===== src/rtl/tour_cmd_seq.sv =====
// Tour command sequencer for the Knight's Tour robot.
// While idle, UART commands pass straight through to cmd_proc. After start_tour the block
// takes the command port and replays the stored tour. Each knight move is sent as a vertical
// leg followed by a horizontal leg with fanfare.
`timescale 1ns/1ps
module tour_cmd_seq #(
  parameter int unsigned NUM_MOVES = 24
) (
  input  logic        clk,
  input  logic        rst_n,
  input  logic        start_tour,
  input  logic [7:0]  move,
  output logic [4:0]  mv_indx,
  input  logic [15:0] cmd_UART,
  input  logic        cmd_rdy_UART,
  input  logic        clr_cmd_rdy,
  input  logic        send_resp,
  output logic [15:0] cmd,
  output logic        cmd_rdy,
  output logic        clr_cmd_rdy_UART,
  output logic [7:0]  resp,
  output logic        tour_err
);

  // Command fields
  localparam logic [3:0] OpMove     = 4'h4;
  localparam logic [3:0] OpFanfare  = 4'h5;
  localparam logic [7:0] HeadNorth  = 8'h00;
  localparam logic [7:0] HeadWest   = 8'h3F;
  localparam logic [7:0] HeadSouth  = 8'h7F;
  localparam logic [7:0] HeadEast   = 8'hBF;

  // Response bytes
  localparam logic [7:0] RespFinal  = 8'hA5;
  localparam logic [7:0] RespAck    = 8'h5A;

  // Index of the last move of the tour
  localparam logic [4:0] LastIdx    = 5'(NUM_MOVES - 1);

  typedef enum logic [2:0] {
    StIdle,
    StVert,
    StWaitV,
    StHorz,
    StWaitH
  } state_e;

  state_e      state_q, state_d;
  logic [4:0]  mv_indx_q, mv_indx_d;
  logic        tour_err_q, tour_err_d;

  // Decoded move: sign and magnitude of each leg
  logic        move_legal;
  logic        dx_pos;
  logic        dy_pos;
  logic [3:0]  dx_mag;
  logic [3:0]  dy_mag;
  logic [15:0] vert_leg;
  logic [15:0] horz_leg;
  logic        at_last;

  assign at_last = (mv_indx_q == LastIdx);

  // Decode the one-hot move word into (dx, dy); any other pattern is illegal
  always_comb begin
    move_legal = 1'b1;
    dx_pos     = 1'b1;
    dy_pos     = 1'b1;
    dx_mag     = 4'd0;
    dy_mag     = 4'd0;
    unique case (move)
      8'h01: begin dx_pos = 1'b1; dx_mag = 4'd1; dy_pos = 1'b1; dy_mag = 4'd2; end
      8'h02: begin dx_pos = 1'b0; dx_mag = 4'd1; dy_pos = 1'b1; dy_mag = 4'd2; end
      8'h04: begin dx_pos = 1'b0; dx_mag = 4'd2; dy_pos = 1'b1; dy_mag = 4'd1; end
      8'h08: begin dx_pos = 1'b0; dx_mag = 4'd2; dy_pos = 1'b0; dy_mag = 4'd1; end
      8'h10: begin dx_pos = 1'b0; dx_mag = 4'd1; dy_pos = 1'b0; dy_mag = 4'd2; end
      8'h20: begin dx_pos = 1'b1; dx_mag = 4'd1; dy_pos = 1'b0; dy_mag = 4'd2; end
      8'h40: begin dx_pos = 1'b1; dx_mag = 4'd2; dy_pos = 1'b0; dy_mag = 4'd1; end
      8'h80: begin dx_pos = 1'b1; dx_mag = 4'd2; dy_pos = 1'b1; dy_mag = 4'd1; end
      default: move_legal = 1'b0;
    endcase
  end

  // Build the two cmd_proc commands for the current move
  always_comb begin
    vert_leg = {OpMove, (dy_pos ? HeadNorth : HeadSouth), dy_mag};
    horz_leg = {OpFanfare, (dx_pos ? HeadEast : HeadWest), dx_mag};
  end

  // Next-state, index and sticky error logic
  always_comb begin
    state_d    = state_q;
    mv_indx_d  = mv_indx_q;
    tour_err_d = tour_err_q;
    unique case (state_q)
      StIdle: begin
        if (start_tour) begin
          state_d    = StVert;
          mv_indx_d  = 5'd0;
          tour_err_d = 1'b0;
        end
      end
      StVert: begin
        // A corrupt move word aborts the tour before any leg is offered
        if (!move_legal) begin
          tour_err_d = 1'b1;
          state_d    = StIdle;
        end else if (clr_cmd_rdy) begin
          state_d = StWaitV;
        end
      end
      StWaitV: begin
        if (send_resp) begin
          state_d = StHorz;
        end
      end
      StHorz: begin
        if (clr_cmd_rdy) begin
          state_d = StWaitH;
        end
      end
      StWaitH: begin
        if (send_resp) begin
          if (at_last) begin
            state_d = StIdle;
          end else begin
            mv_indx_d = mv_indx_q + 5'd1;
            state_d   = StVert;
          end
        end
      end
      default: begin
        state_d = StIdle;
      end
    endcase
  end

  // Command port mux: UART passthrough when idle, tour legs otherwise
  always_comb begin
    cmd              = cmd_UART;
    cmd_rdy          = 1'b0;
    clr_cmd_rdy_UART = 1'b0;
    unique case (state_q)
      StIdle: begin
        cmd              = cmd_UART;
        cmd_rdy          = cmd_rdy_UART;
        clr_cmd_rdy_UART = clr_cmd_rdy;
      end
      StVert: begin
        cmd     = vert_leg;
        cmd_rdy = move_legal;
      end
      StWaitV: begin
        cmd = vert_leg;
      end
      StHorz: begin
        cmd     = horz_leg;
        cmd_rdy = 1'b1;
      end
      StWaitH: begin
        cmd = horz_leg;
      end
      default: begin
        cmd = cmd_UART;
      end
    endcase
  end

  // Intermediate legs are acked as non-final; the last move and idle report final
  always_comb begin
    resp = RespAck;
    if ((state_q == StIdle) || at_last) begin
      resp = RespFinal;
    end
  end

  // State, index and error registers
  always_ff @(posedge clk or negedge rst_n) begin
    if (!rst_n) begin
      state_q    <= StIdle;
      mv_indx_q  <= 5'd0;
      tour_err_q <= 1'b0;
    end else begin
      state_q    <= state_d;
      mv_indx_q  <= mv_indx_d;
      tour_err_q <= tour_err_d;
    end
  end

  assign mv_indx  = mv_indx_q;
  assign tour_err = tour_err_q;

endmodule


===== config.mk =====
export PLATFORM = asap7
export DESIGN_NAME = tour_cmd_seq
export DESIGN_NICKNAME = d
export VERILOG_FILES = /design/src/rtl/tour_cmd_seq.sv
export SDC_FILE = /design/constraint.sdc
export NUM_CORES = 1
export LEC_CHECK = 0
export BUFFER_PORTS_ARGS = -buffer_cell BUFx4_ASAP7_75t_R
export CAP_MARGIN = 20
export CELL_PAD_IN_SITES_DETAIL_PLACEMENT = 1
export CELL_PAD_IN_SITES_GLOBAL_PLACEMENT = 1
export CORE_ASPECT_RATIO = 0.5
export CORE_UTILIZATION = 33
export CORNER = TC
export CTS_BUF_LIST = BUFx4_ASAP7_75t_R BUFx8_ASAP7_75t_R BUFx16f_ASAP7_75t_R
export CTS_CLUSTER_SIZE = 10
export DETAILED_ROUTE_END_ITERATION = 6
export PLACE_DENSITY_LB_ADDON = 0.1
export SLEW_MARGIN = 0
export SYNTH_ARGS = -nofsm -noshare
export SYNTH_HDL_FRONTEND = slang
export SYNTH_SLANG_ARGS = --single-unit

===== constraint.sdc =====
# times in ps, capacitances in fF
create_clock -name clk -period 350 [get_ports clk]
set_input_delay 17.5 -clock clk [delete_from_list [all_inputs] [get_ports clk]]
set_output_delay 17.5 -clock clk [all_outputs]
set_load 5 [all_outputs]

==> results by group, run 1 <==
Setup path
  • Worst flop-to-flop path endpoint: mv_indx[1]
  • Worst R2R Start: mv_indx[1]
  • Slowest CP cell: DFFASRHQNx1
  • CP arrival: around 310 ps
  • R2R depth: 5
  • Reg2Reg Setup Slack: slightly below 70 ps
  • Startpoint Class: register
  • Slowest cell delay on critical path: ~57 ps
  • Worst Path Required: roughly 330 ps
  • Crit end category: output pin
  • Critical path class: reg -> out
  • Cell Chain, Critical Path: BUFx3 -> AND2x2 -> AND2x2 -> OR3x1 -> OA21x2 -> BUFx4
  • Crit-path most repeated cell: AND2x2
  • Maximum fanout along the worst path: 9

Yosys
  • Adder-cell share of the synthesized area: 0
  • Compound-Gate Fraction of Synth Area: 0.2560
  • Syn Std Cell Area: ~15 sq um
  • Post-synth top area share: 0.2261
  • Share of flip-flops with an asynchronous set or reset: 1.000
  • Syn Inst Count: 136
  • Sequential element share of the synthesized area: 0.2261
  • Synthesis-stage register bit count: 9
  • Syn_area_per_cell: 0.1110 sq um
  • Cell taking the most area after synthesis: DFFASRHQNx1
  • Cell variety after synth: 28
  • Post-synth top cells: 19 x INVx1, 12 x AO21x1, 10 x AND2x2, 10 x OR3x1
  • Synth Warn #: 1
  • Ranking of synthesized cells by area: DFFASRHQNx1 23%, AO21x1 7.0%, XNOR2x2 6.4%
  • Prevailing post-synth register cell: DFFASRHQNx1
  • Largest family of logic cells by synthesized area: simple AND/OR/NAND/NOR gates
  • Simple-gate area share of the yosys netlist: 0.3285
  • Count leader, synth: INVx1
  • Post-synthesis xor/xnor area fraction: 0.07440

Route
  • Pre-Repair DR Iteration Count: 4
  • Via count: around 1600
  • WL final: about 420 um
  • WL/cell: 1.724 um
  • Final antenna-violating net count: 0
  • Initial DRC count: 52
  • Vias per inst: approximately 6.5
  • Drt drc: 0

Clocking
  • CTS tree: done
  • Clock Pin Slew Worst Setup and Hold Paths: between 10 and 15 ps
  • # H-tree levels: 1
  • Worst-Skew Late Latency: between 40 and 50 ps
  • Clock Sinks: 9
  • Maximum root-to-sink buffer count: 2
  • Root Buffer: BUFx4
  • Clock buffer count from CTS: 3
  • Post_cts resized: 0

Timing
  • Max Slew Vio Count: 0
  • Unrepaired setup endpoints after global routing: no
  • Clk_skew: ~1.9 ps
  • Slew margin rel.: 0.8273
  • Final worst-path cycle share: 0.9359
  • TNS Setup: 0 ps
  • Fin crit period: between 300 and 400 ps
  • Slew @ Worst Pin: around 55 ps
  • # setup viols final: 0
  • Hold Vio Cnt, Final: 0
  • Max Fclk: 3053 MHz

Finish
  • Area grow syn2layout: 53.53%
  • ANT cells: 0
  • Fin nets: 240
  • Share of layout cells above drive strength 1: 0.5167

Global route
  • Global-route wire length before repair: between 600 and 700 um
  • GR Overflow Total: 0
  • GRT Util Overall: 0.06510
  • Vias in the first global route: around 1500
  • Pin count of the biggest net entering global routing: 14

Job
  • Max Cap Viol: 0

Floorplanning
  • Chip height: a little under 7 um
  • Initial Util: 0.3459
  • Core area: 43.62 sq um
  • Site row count: 17
  • Number of I/O pins: between 60 and 70
  • Die footprint: approximately 78 sq um
  • Horiz. Die Dim: between 10 and 15 um

Placed design
  • Routability-driven placement congestion ratio: around 0.53
  • Post-DP HPWL: about 340 um
  • IO buf count: 61

Power and ir drop
  • Total design power: approximately 340 uW
  • PwrDens: between 10000 and 15000 nW/um^2
  • Leak: approximately 21 nW
  • Peak VDD IR: 3782 uV

Min path
  • Hold path cells: 2
  • Hold_sp: clr_cmd_rdy
  • Worst hold path endpoint: state_q[2]
  • Worst hold path type: in -> reg

Outcome
  • Outcome: completed
[power by group]
part	switching, mW	internal (mW)
combinational	0.150	0.130
clock	0.0112	0.0203
sequential	0.00341	0.0284
total	0.165	0.179
[layout make-up]
cell class | count | area (sq um)
clock buffers | 4 | 0.4082
tie cells | 9 | 0.3937
flip-flops and latches | 9 | 3.412
multi-input cells | 96 | 9.944
well taps | 34 | 0.9914
fillers | 338 | 20.46
repair buffers | 71 | 7.130
inverters | 20 | 0.8894
[critical path, delay by kind of cell (launching register included)]
| family | cells | cell delay, ps |
|---|---|---|
| AO/OA/AOI/OAI | 1 | 33 |
| AND/OR/NAND/NOR | 3 | 109 |
| buffers and inverters | 2 | 59 |
| flip-flops | 1 | 57 |
[what timing repair did]
| action | CTS | global route |
|---|---|---|
| hold endpoints to repair | 9 | 0 |
| hold buffers | 2 | 0 |
| endpoints found under the setup margin | 0 | 10 |
| setup buffers | 0 | 6 |
[state kept, by name, indices dropped and copies added (netlist names)]
register  count
tour_err      1
state_q       3
mv_indx       5
[metrics by stage]
stage	hold WS, ps	worst slack, ps	util	area, sq um	instances
5_1_grt	3.591	16.13	0.5311	23.17	243
4_1_cts	3.086	4.890	0.5177	22.58	237
3_3_place_gp	20.79	58.52	0.5050	22.03	231
3_5_place_dp	20.82	58.27	0.5050	22.03	231
6_report	3.558	22.43	0.5311	23.17	243
2_1_floorplan	-3.663	49.72	-	15.44	144
[how the worst max path moves through the flow]
stage	slack, ps	depth (start not counted)	to	from
6_report	22	6	cmd[4]	state_q[1]
3_3_place_gp	59	6	cmd[11]	state_q[1]
3_5_place_dp	58	5	cmd[4]	state_q[1]
4_1_cts	5	5	cmd[4]	state_q[0]
2_1_floorplan	50	5	resp[3]	mv_indx[0]
5_1_grt	16	6	cmd[4]	state_q[1]
[cells in the final DEF (no fill, tap or decap)]
cell type and count:
AND4x1 2, OR2x2 3, BUFx3 7, BUFx2 2, AO22x1 1, XNOR2x2 6
OR3x1 10, NAND3x1 1, BUFx4 65, NOR2x1 4, AOI21x1 3, OAI21x1 3
AO22x2 1, OR5x1 4, AOI211x1 1, OR4x1 7, BUFx6f 1, NAND2x1 5
AND2x2 10, AO32x1 3, INVx1 19, INVx2 1, AND3x1 7, AO221x1 1
OA21x2 8, TIEHIx1 9, OA211x2 3, AO21x1 12, DFFASRHQNx1 9, XOR2x2 1
[layer usage]
| layer | track usage | vias up | wire [um] |
|---|---|---|---|
| M7 | 0 | - | 0 |
| M6 | 0 | 0 | 0 |
| M5 | 0.02684 | 0 | 28 |
| M4 | 0.04067 | 41 | 47 |
| M3 | 0.1214 | 98 | 186 |
| M2 | 0.1313 | 820 | 157 |
| M1 | - | 611 | - |
[cell families after synthesis]
group / Yosys count
flops: 9
xor+xnor: 7
compound gates: 36
other cells: 1
simple gates: 53
buf+inv: 30
Power figures use the tool's default switching activity.
==> run 2, diff against run 1 <==
--- a/config.mk
+++ b/config.mk
@@ -5,12 +5,13 @@
 export SDC_FILE = /design/constraint.sdc
 export NUM_CORES = 1
 export LEC_CHECK = 0
+export ABC_AREA = 1
 export BUFFER_PORTS_ARGS = -buffer_cell BUFx4_ASAP7_75t_R
 export CAP_MARGIN = 20
 export CELL_PAD_IN_SITES_DETAIL_PLACEMENT = 1
 export CELL_PAD_IN_SITES_GLOBAL_PLACEMENT = 1
 export CORE_ASPECT_RATIO = 0.5
-export CORE_UTILIZATION = 33
+export CORE_UTILIZATION = 35
 export CORNER = TC
 export CTS_BUF_LIST = BUFx4_ASAP7_75t_R BUFx8_ASAP7_75t_R BUFx16f_ASAP7_75t_R
 export CTS_CLUSTER_SIZE = 10
==> run 2 against run 1 <==
Clock power barely moved. First-iteration DRC count is 83% lower. Fmax is 3.5% lower. Routed wire length rose by 12%. Global-route usage up 0.25 points. Sequential power down 3%. Synthesized area is 23% higher. Final cell count grew 21%. Critical path depth grew 1. Hold slack better by 2.9 ps. Count of clock-buffer cells in the layout stayed put. Synthesized cell count increased by 35%.
==> results by group, run 2 <==
Yosys
  • Syn_area_per_cell: 0.1015 sq um (-8.5%)
  • Cell variety after synth: 29 (+3.6%)
  • Post-synth top area share: 0.1837 (-0.04241)
  • Prevailing post-synth register cell: DFFASRHQNx1
  • Largest family of logic cells by synthesized area: simple AND/OR/NAND/NOR gates
  • Share of flip-flops with an asynchronous set or reset: 1.000 (unchanged)
  • Ranking of synthesized cells by area: DFFASRHQNx1 18%, NOR2x1 12%, NAND2x1 10%
  • Syn Std Cell Area: 18.58 sq um (+23%)
  • Simple-gate area share of the yosys netlist: 0.3909 (+0.06239)
  • Cell taking the most area after synthesis: DFFASRHQNx1
  • Compound-Gate Fraction of Synth Area: 0.2716 (+0.01555)
  • Count leader, synth: INVx1
  • Synthesis-stage register bit count: 9 (unchanged)
  • Synth Warn #: 1 (unchanged)
  • Post-synth top cells: 36 x INVx1, 25 x NOR2x1, 22 x NAND2x1
  • Adder-cell share of the synthesized area: 0 (unchanged)
  • Sequential element share of the synthesized area: 0.1837 (-0.04241)
  • Syn Inst Count: 183 (+35%)
  • Post-synthesis xor/xnor area fraction: 0.01727 (-0.05713)

Setup path
  • Number of stages on the worst setup path: 7 (+1)
  • Startpoint Class: register
  • Critical path class: reg -> out
  • Kind of cell adding the most delay to the critical path: buffers and inverters
  • WP buf/inv: 3 (+1)
  • R2R depth: 10 (+5)
  • Crit end category: output pin
  • Slowest cell delay on critical path: 68 ps (+12 ps)
  • Crit-path most repeated cell: INVx1
  • Worst Path Required: 333 ps (about the same)
  • Slowest CP cell: DFFASRHQNx1
  • CP arrival: 322 ps (+12 ps)
  • Cell Chain, Critical Path: INVx1 -> AND3x1 -> NOR2x2 -> INVx1 -> AO22x1 -> AO21x1 -> BUFx4
  • Maximum fanout along the worst path: 7 (-2)

Finish
  • Most frequent cells in the layout: 65 x BUFx4, 36 x INVx1, 24 x NOR2x1, 22 x NAND2x1, 16 x OAI21x1
  • Fin nets: 290 (+21%)
  • Max reg flops: 5 (unchanged)
  • Share of layout cells above drive strength 1: 0.4054 (-0.1113)
  • Fillers: 428 (+27%)
  • Commonest non-fill, non-tap cell in the layout: BUFx4
  • ANT cells: 0 (unchanged)
  • Area grow syn2layout: 45.60%

Timing
  • TNS Setup: 0 ps (unchanged)
  • Fin crit period: 339.4 ps (+11.84 ps)
  • Clk_skew: 1.311 ps (-0.5740 ps)
  • Max Fclk: 2946 MHz (-3.5%)
  • Max Slew Vio Count: 0 (unchanged)
  • # setup viols final: 0 (unchanged)
  • Hold Vio Cnt, Final: 0 (unchanged)
  • Slew @ Worst Pin: 77.04 ps (+21.79 ps)
  • Slew margin rel.: 0.7593 (-0.06809)
  • Final worst-path cycle share: 0.9697 (+0.03382)
  • Unrepaired setup endpoints after global routing: no

Placed design
  • IO buf count: 61 (unchanged)
  • Routability-driven placement congestion ratio: 0.5294 (-1.0%)
  • Post-DP HPWL: 397.2 um (+16%)

Route
  • Vias per inst: 5.749 (-11%)
  • Drt drc: 0 (unchanged)
  • Final antenna-violating net count: 0 (unchanged)
  • Via count: 1696 (+8.0%)
  • Pre-Repair DR Iteration Count: 3 (-1)
  • WL/cell: 1.590 um (-7.8%)
  • WL final: 469 um (+12%)
  • Initial DRC count: 9 (-83%)

Clocking
  • Clock buffer count from CTS: 3 (unchanged)
  • # H-tree levels: 1 (unchanged)
  • Clock Pin Slew Worst Setup and Hold Paths: 15 ps (about the same)
  • Maximum root-to-sink buffer count: 2 (unchanged)
  • Root Buffer: BUFx4
  • CTS tree: done
  • Worst-Skew Late Latency: 47 ps (about the same)
  • Clock Sinks: 9 (unchanged)

Floorplanning
  • Chip height: 7.151 um (+5.4%)
  • Number of I/O pins: 62 (unchanged)
  • Initial Util: 0.3725 (+0.02659)
  • Site row count: 18 (+1)
  • Core area: 49.86 sq um (+14%)
  • Die footprint: 87.97 sq um (+12%)
  • Horiz. Die Dim: 12.30 um (+6.4%)

Power and ir drop
  • Leak: 24.97 nW (+18%)
  • Peak VDD IR: 4729 uV (+25%)
  • PwrDens: 13760 nW/um^2 (-7.2%)
  • Total design power: 372.1 uW (+8.3%)

Min path
  • Worst hold path type: in -> async

Global route
  • Vias in the first global route: 1885 (+22%)
  • GR Overflow Total: 0 (unchanged)
  • Global-route wire length before repair: 788 um (+18%)
  • GRT Util Overall: 0.06757 (+0.002479)
  • Pin count of the biggest net entering global routing: 11 (-3)

Job
  • Max Cap Viol: 0 (unchanged)

Outcome
  • Outcome: completed
[run 2: cell count changes in the layout (fill, tap and decap cells not counted), moves of 6 or more]
cell,delta
OR4x1,-7
INVx1,+17
OAI21x1,+13
NOR2x1,+20
AND2x2,-7
AND3x1,+6
NAND2x1,+17
OR3x1,-6
[run 2: worst reg2reg max path: stages (launching register included)]
cell and delay [ps]:
DFFASRHQNx1 68, BUFx6f 27, INVx4 9, AND3x4 30
NAND2x2 16, OA21x2 27, INVx2 8, AOI21x1 39
INVx4 20, NOR2x1 13, AO21x2 17
[run 2: logic make-up after synthesis]
family                 count (synthesis)
AO/OA/AOI/OAI                         46
XOR/XNOR                               2
flip-flops                             9
other                                  1
buffers and inverters                 49
AND/OR/NAND/NOR                       76
[run 2: layer usage]
metal,vias up,wire length [um],track usage
M4,37,37,0.02557
M3,83,232,0.1471
M6,0,0,0
M1,713,-,-
M7,-,0,0
M2,863,168,0.1303
M5,0,30,0.02539
[run 2: stage by stage]
step / instances / instance area, sq um / util / hold WS, ps / worst slack, ps
floorplan: 191 / 18.92 / - / -3.663 / 52.58
global placement: 282 / 25.76 / 0.5167 / 20.60 / 43.00
detailed placement: 282 / 25.76 / 0.5167 / 20.75 / 37.57
CTS: 292 / 26.73 / 0.5360 / 5.980 / 0.4871
global route: 295 / 27.05 / 0.5424 / 8.208 / 1.290
finish: 295 / 27.05 / 0.5424 / 6.423 / 10.60
[run 2: power by group]
part	switching [mW]	internal, mW
Clock	0.0114	0.0203
Combinational	0.180	0.130
Sequential	0.00340	0.0274
[run 2: layout make-up]
type,count,area [sq um],share of cell area
Multi-Input combinational cell,124,12.68,0.4690
Clock buffer,4,0.4082,0.01509
Timing Repair Buffer,70,7.042,0.2604
Sequential cell,9,3.412,0.1261
Tie cell,9,0.3937,0.01456
Inverter,43,2.056,0.07601
Tap cell,36,1.050,0.03881
[run 2: timing repair]
| action | 4_1_cts | 5_1_grt |
|---|---|---|
| hold buffers | 2 | 0 |
| gates cloned | 0 | 0 |
| endpoints found under the setup margin | 9 | 8 |
| setup buffers | 4 | 3 |
| resized for setup | 0 | 1 |
| hold endpoints to repair | 9 | 0 |
[run 2: worst paths after layout]
| check | end | slack (ps) | start |
|---|---|---|---|
| worst min register to register | tour_err | 85 | tour_err |
| max in group asynchronous | state_q[2] | 332 | rst_n |
| min in group clk | state_q[0] | 7 | clr_cmd_rdy |
| worst min-delay path | mv_indx[2] | 6 | rst_n |
| worst max register to register | mv_indx[4] | 61 | state_q[2] |
| worst max-delay path | cmd[1] | 11 | state_q[1] |
==> run 3, diff against run 2 <==
--- a/config.mk
+++ b/config.mk
@@ -17,6 +17,7 @@
 export CTS_CLUSTER_SIZE = 10
 export DETAILED_ROUTE_END_ITERATION = 6
 export PLACE_DENSITY_LB_ADDON = 0.1
+export REMOVE_ABC_BUFFERS = 1
 export SLEW_MARGIN = 0
 export SYNTH_ARGS = -nofsm -noshare
 export SYNTH_HDL_FRONTEND = slang
==> run 3 against run 2 <==
Via count is 0.24% lower. Sequential power hardly changed. Sequential share of layout area is 0.12 points higher. Cell area is 0.97% lower. Register-to-register slack better by 4 ps. Final cell count is 1.0% lower. Count of clock-buffer cells in the layout stayed put. Fmax is 1.1% higher. Critical path depth stayed put. First-iteration DRC count is 33% higher. Critical endpoint is now cmd[0]. Largest cell class unchanged. Largest power group unchanged.
==> results by group, run 3 (synthesized netlist as in run 2, its figures left out) <==
Outcome
  • Outcome: completed

Global route
  • GR Overflow Total: 0 (unchanged)
  • Vias in the first global route: 1849 (-1.9%)
  • Pin count of the biggest net entering global routing: 10 (-1)
  • Global-route wire length before repair: 772 um (-2.0%)
  • GRT Util Overall: 0.06651 (-0.001061)

Floorplanning
  • Chip height: 7.151 um (unchanged)
  • Die footprint: 87.97 sq um (unchanged)
  • Number of I/O pins: 62 (unchanged)
  • Core area: 49.86 sq um (unchanged)
  • Initial Util: 0.3725 (unchanged)
  • Site row count: 18 (unchanged)
  • Horiz. Die Dim: 12.30 um (unchanged)

Clocking
  • Maximum root-to-sink buffer count: 2 (unchanged)
  • CTS tree: done
  • Clock buffer count from CTS: 3 (unchanged)
  • Worst-Skew Late Latency: 48 ps (about the same)
  • Clock Pin Slew Worst Setup and Hold Paths: 16 ps (about the same)
  • # H-tree levels: 1 (unchanged)
  • Root Buffer: BUFx4
  • Clock Sinks: 9 (unchanged)

Setup path
  • Crit end category: output pin
  • Critical path class: reg -> out
  • CP startpoint: state_q[1]
  • Crit-path most repeated cell: INVx1
  • Slowest cell delay on critical path: 69 ps (about the same)
  • Reg2Reg Setup Slack: 65 ps (+4 ps)
  • Cell Chain, Critical Path: INVx1 -> AND3x1 -> NOR2x2 -> INVx1 -> AO22x1 -> AO21x1 -> BUFx4
  • Worst R2R Start: state_q[0]
  • Startpoint Class: register
  • Slowest CP cell: DFFASRHQNx1
  • CP arrival: 318 ps (-4 ps)
  • Maximum fanout along the worst path: 7 (unchanged)
  • Worst Path Required: 333 ps (about the same)

Timing
  • # setup viols final: 0 (unchanged)
  • Hold Vio Cnt, Final: 0 (unchanged)
  • TNS Setup: 0 ps (unchanged)
  • Max Slew Vio Count: 0 (unchanged)
  • Max Fclk: 2978 MHz (+1.1%)
  • Hold slack: 4.532 ps (-1.891 ps)
  • Final setup margin: 14.24 ps (+3.645 ps)
  • Unrepaired setup endpoints after global routing: no
  • Clk_skew: 2.254 ps (+0.9432 ps)
  • Slew @ Worst Pin: 75.96 ps (-1.076 ps)
  • Final worst-path cycle share: 0.9593 (-0.01041)
  • Fin crit period: 335.8 ps (-3.645 ps)
  • Slew margin rel.: 0.7626 (+0.003363)

Route
  • WL/cell: 1.555 um (-2.2%)
  • Via count: 1692 (-0.24%)
  • WL final: 454 um (-3.2%)
  • M4 wire len: 35 um (-5.4%)
  • Pre-Repair DR Iteration Count: 3 (unchanged)
  • Final antenna-violating net count: 0 (unchanged)
  • Wl on M2: 158 um (-6.0%)
  • Initial DRC count: 12 (+3)
  • DR WL M3: 217 um (-6.5%)
  • Vias per inst: 5.795 (+0.79%)
  • Drt drc: 0 (unchanged)

Finish
  • Share of layout cells above drive strength 1: 0.3984 (-0.006968)
  • Post-route cell area: 26.78 sq um (-0.97%)
  • Area grow syn2layout: 44.19%
  • ANT cells: 0 (unchanged)
  • Final non-filler cell total: 292 (-1.0%)
  • Most frequent cells in the layout: 65 x BUFx4, 36 x INVx1, 24 x NOR2x1, 22 x NAND2x1, 16 x OAI21x1
  • Max reg flops: 5 (unchanged)
  • Fillers: 408 (-4.7%)
  • Post-layout util: 0.5371 (-0.005263)
  • Commonest non-fill, non-tap cell in the layout: BUFx4
  • Fin nets: 287 (-1.0%)

Placed design
  • Post-DP Area: 25.76 sq um (unchanged)
  • IO buf count: 61 (unchanged)
  • Post-DP HPWL: 406.3 um (+2.3%)
  • Cell count after placement: 282 (unchanged)
  • Routability-driven placement congestion ratio: 0.5323 (+0.55%)
  • Place WS: 38.26 ps (+0.6956 ps)

Power and ir drop
  • Clock Power Share: 0.088 (+0.003)
  • Peak VDD IR: 6703 uV (+42%)
  • Leak: 24.56 nW (-1.6%)
  • Cell-internal power: 172.1 uW (-3.1%)
  • Net Sw Frac: 0.5272 (+0.004540)
  • Total design power: 364.0 uW (-2.2%)
  • Comb power frac: 0.828 (-0.004)
  • Net switching power: 191.9 uW (-1.3%)
  • Sequential share of power: 0.084 (about the same)
  • PwrDens: 13590 nW/um^2 (-1.2%)

Min path
  • Worst hold path type: in -> async

Job
  • Max Cap Viol: 0 (unchanged)
## run 3: changes by cell type in the layout (fill, tap and decap cells not counted), sizes merged
cell,change
BUF,-3
## run 3: area by class of cell
class,count,area [sq um],share of cell area
Inverter,43,2.056,0.07676
Sequential cell,9,3.412,0.1274
Clock buffer,4,0.4082,0.01524
Timing Repair Buffer,67,6.780,0.2531
Multi-Input combinational cell,124,12.68,0.4736
Tie cell,9,0.3937,0.01470
Tap cell,36,1.050,0.03919
## run 3: worst paths after layout
path / end / cells after the start
max reg2reg: mv_indx[4] / 9
min: mv_indx[1] / 3
max in group asynchronous: state_q[1] / 3
min in group clk: state_q[0] / 3
max: cmd[0] / 7
min reg2reg: tour_err / 3
## run 3: power by group through the flow
stage	Combinational, mW	Sequential (mW)	Clock [mW]
6_report	0.301	0.0305	0.0321
5_1_grt	0.314	0.0308	0.0337
4_1_cts	0.304	0.0305	0.0326
3_5_place_dp	0.293	0.0336	0
3_3_place_gp	0.291	0.0335	0
2_1_floorplan	0.193	0.0331	0
## run 3: repair_timing
item | 4_1_cts | 5_1_grt
gates resized for setup | 0 | 1
pin swaps | 0 | 0
setup buffers | 4 | 0
hold endpoints to repair | 9 | 0
setup endpoints to repair | 9 | 3
hold buffers | 2 | 0
## run 3: worst max-delay path: cells and delay by family, from the launching register on
kind	cells	cell delay (ps)
AND/OR/NAND/NOR	2	76
AO/OA/AOI/OAI	2	45
flip-flops	1	69
buffers and inverters	3	80
## run 3: layer usage
metal / global-route usage / vias to the layer above / share of wire
M5: 0.03783 / 0 / 0.095
M4: 0.01279 / 49 / 0.077
M2: 0.1279 / 844 / 0.35
M1: - / 707 / -
M3: 0.1456 / 92 / 0.48
M6: 0 / 0 / 0
M7: 0 / - / 0
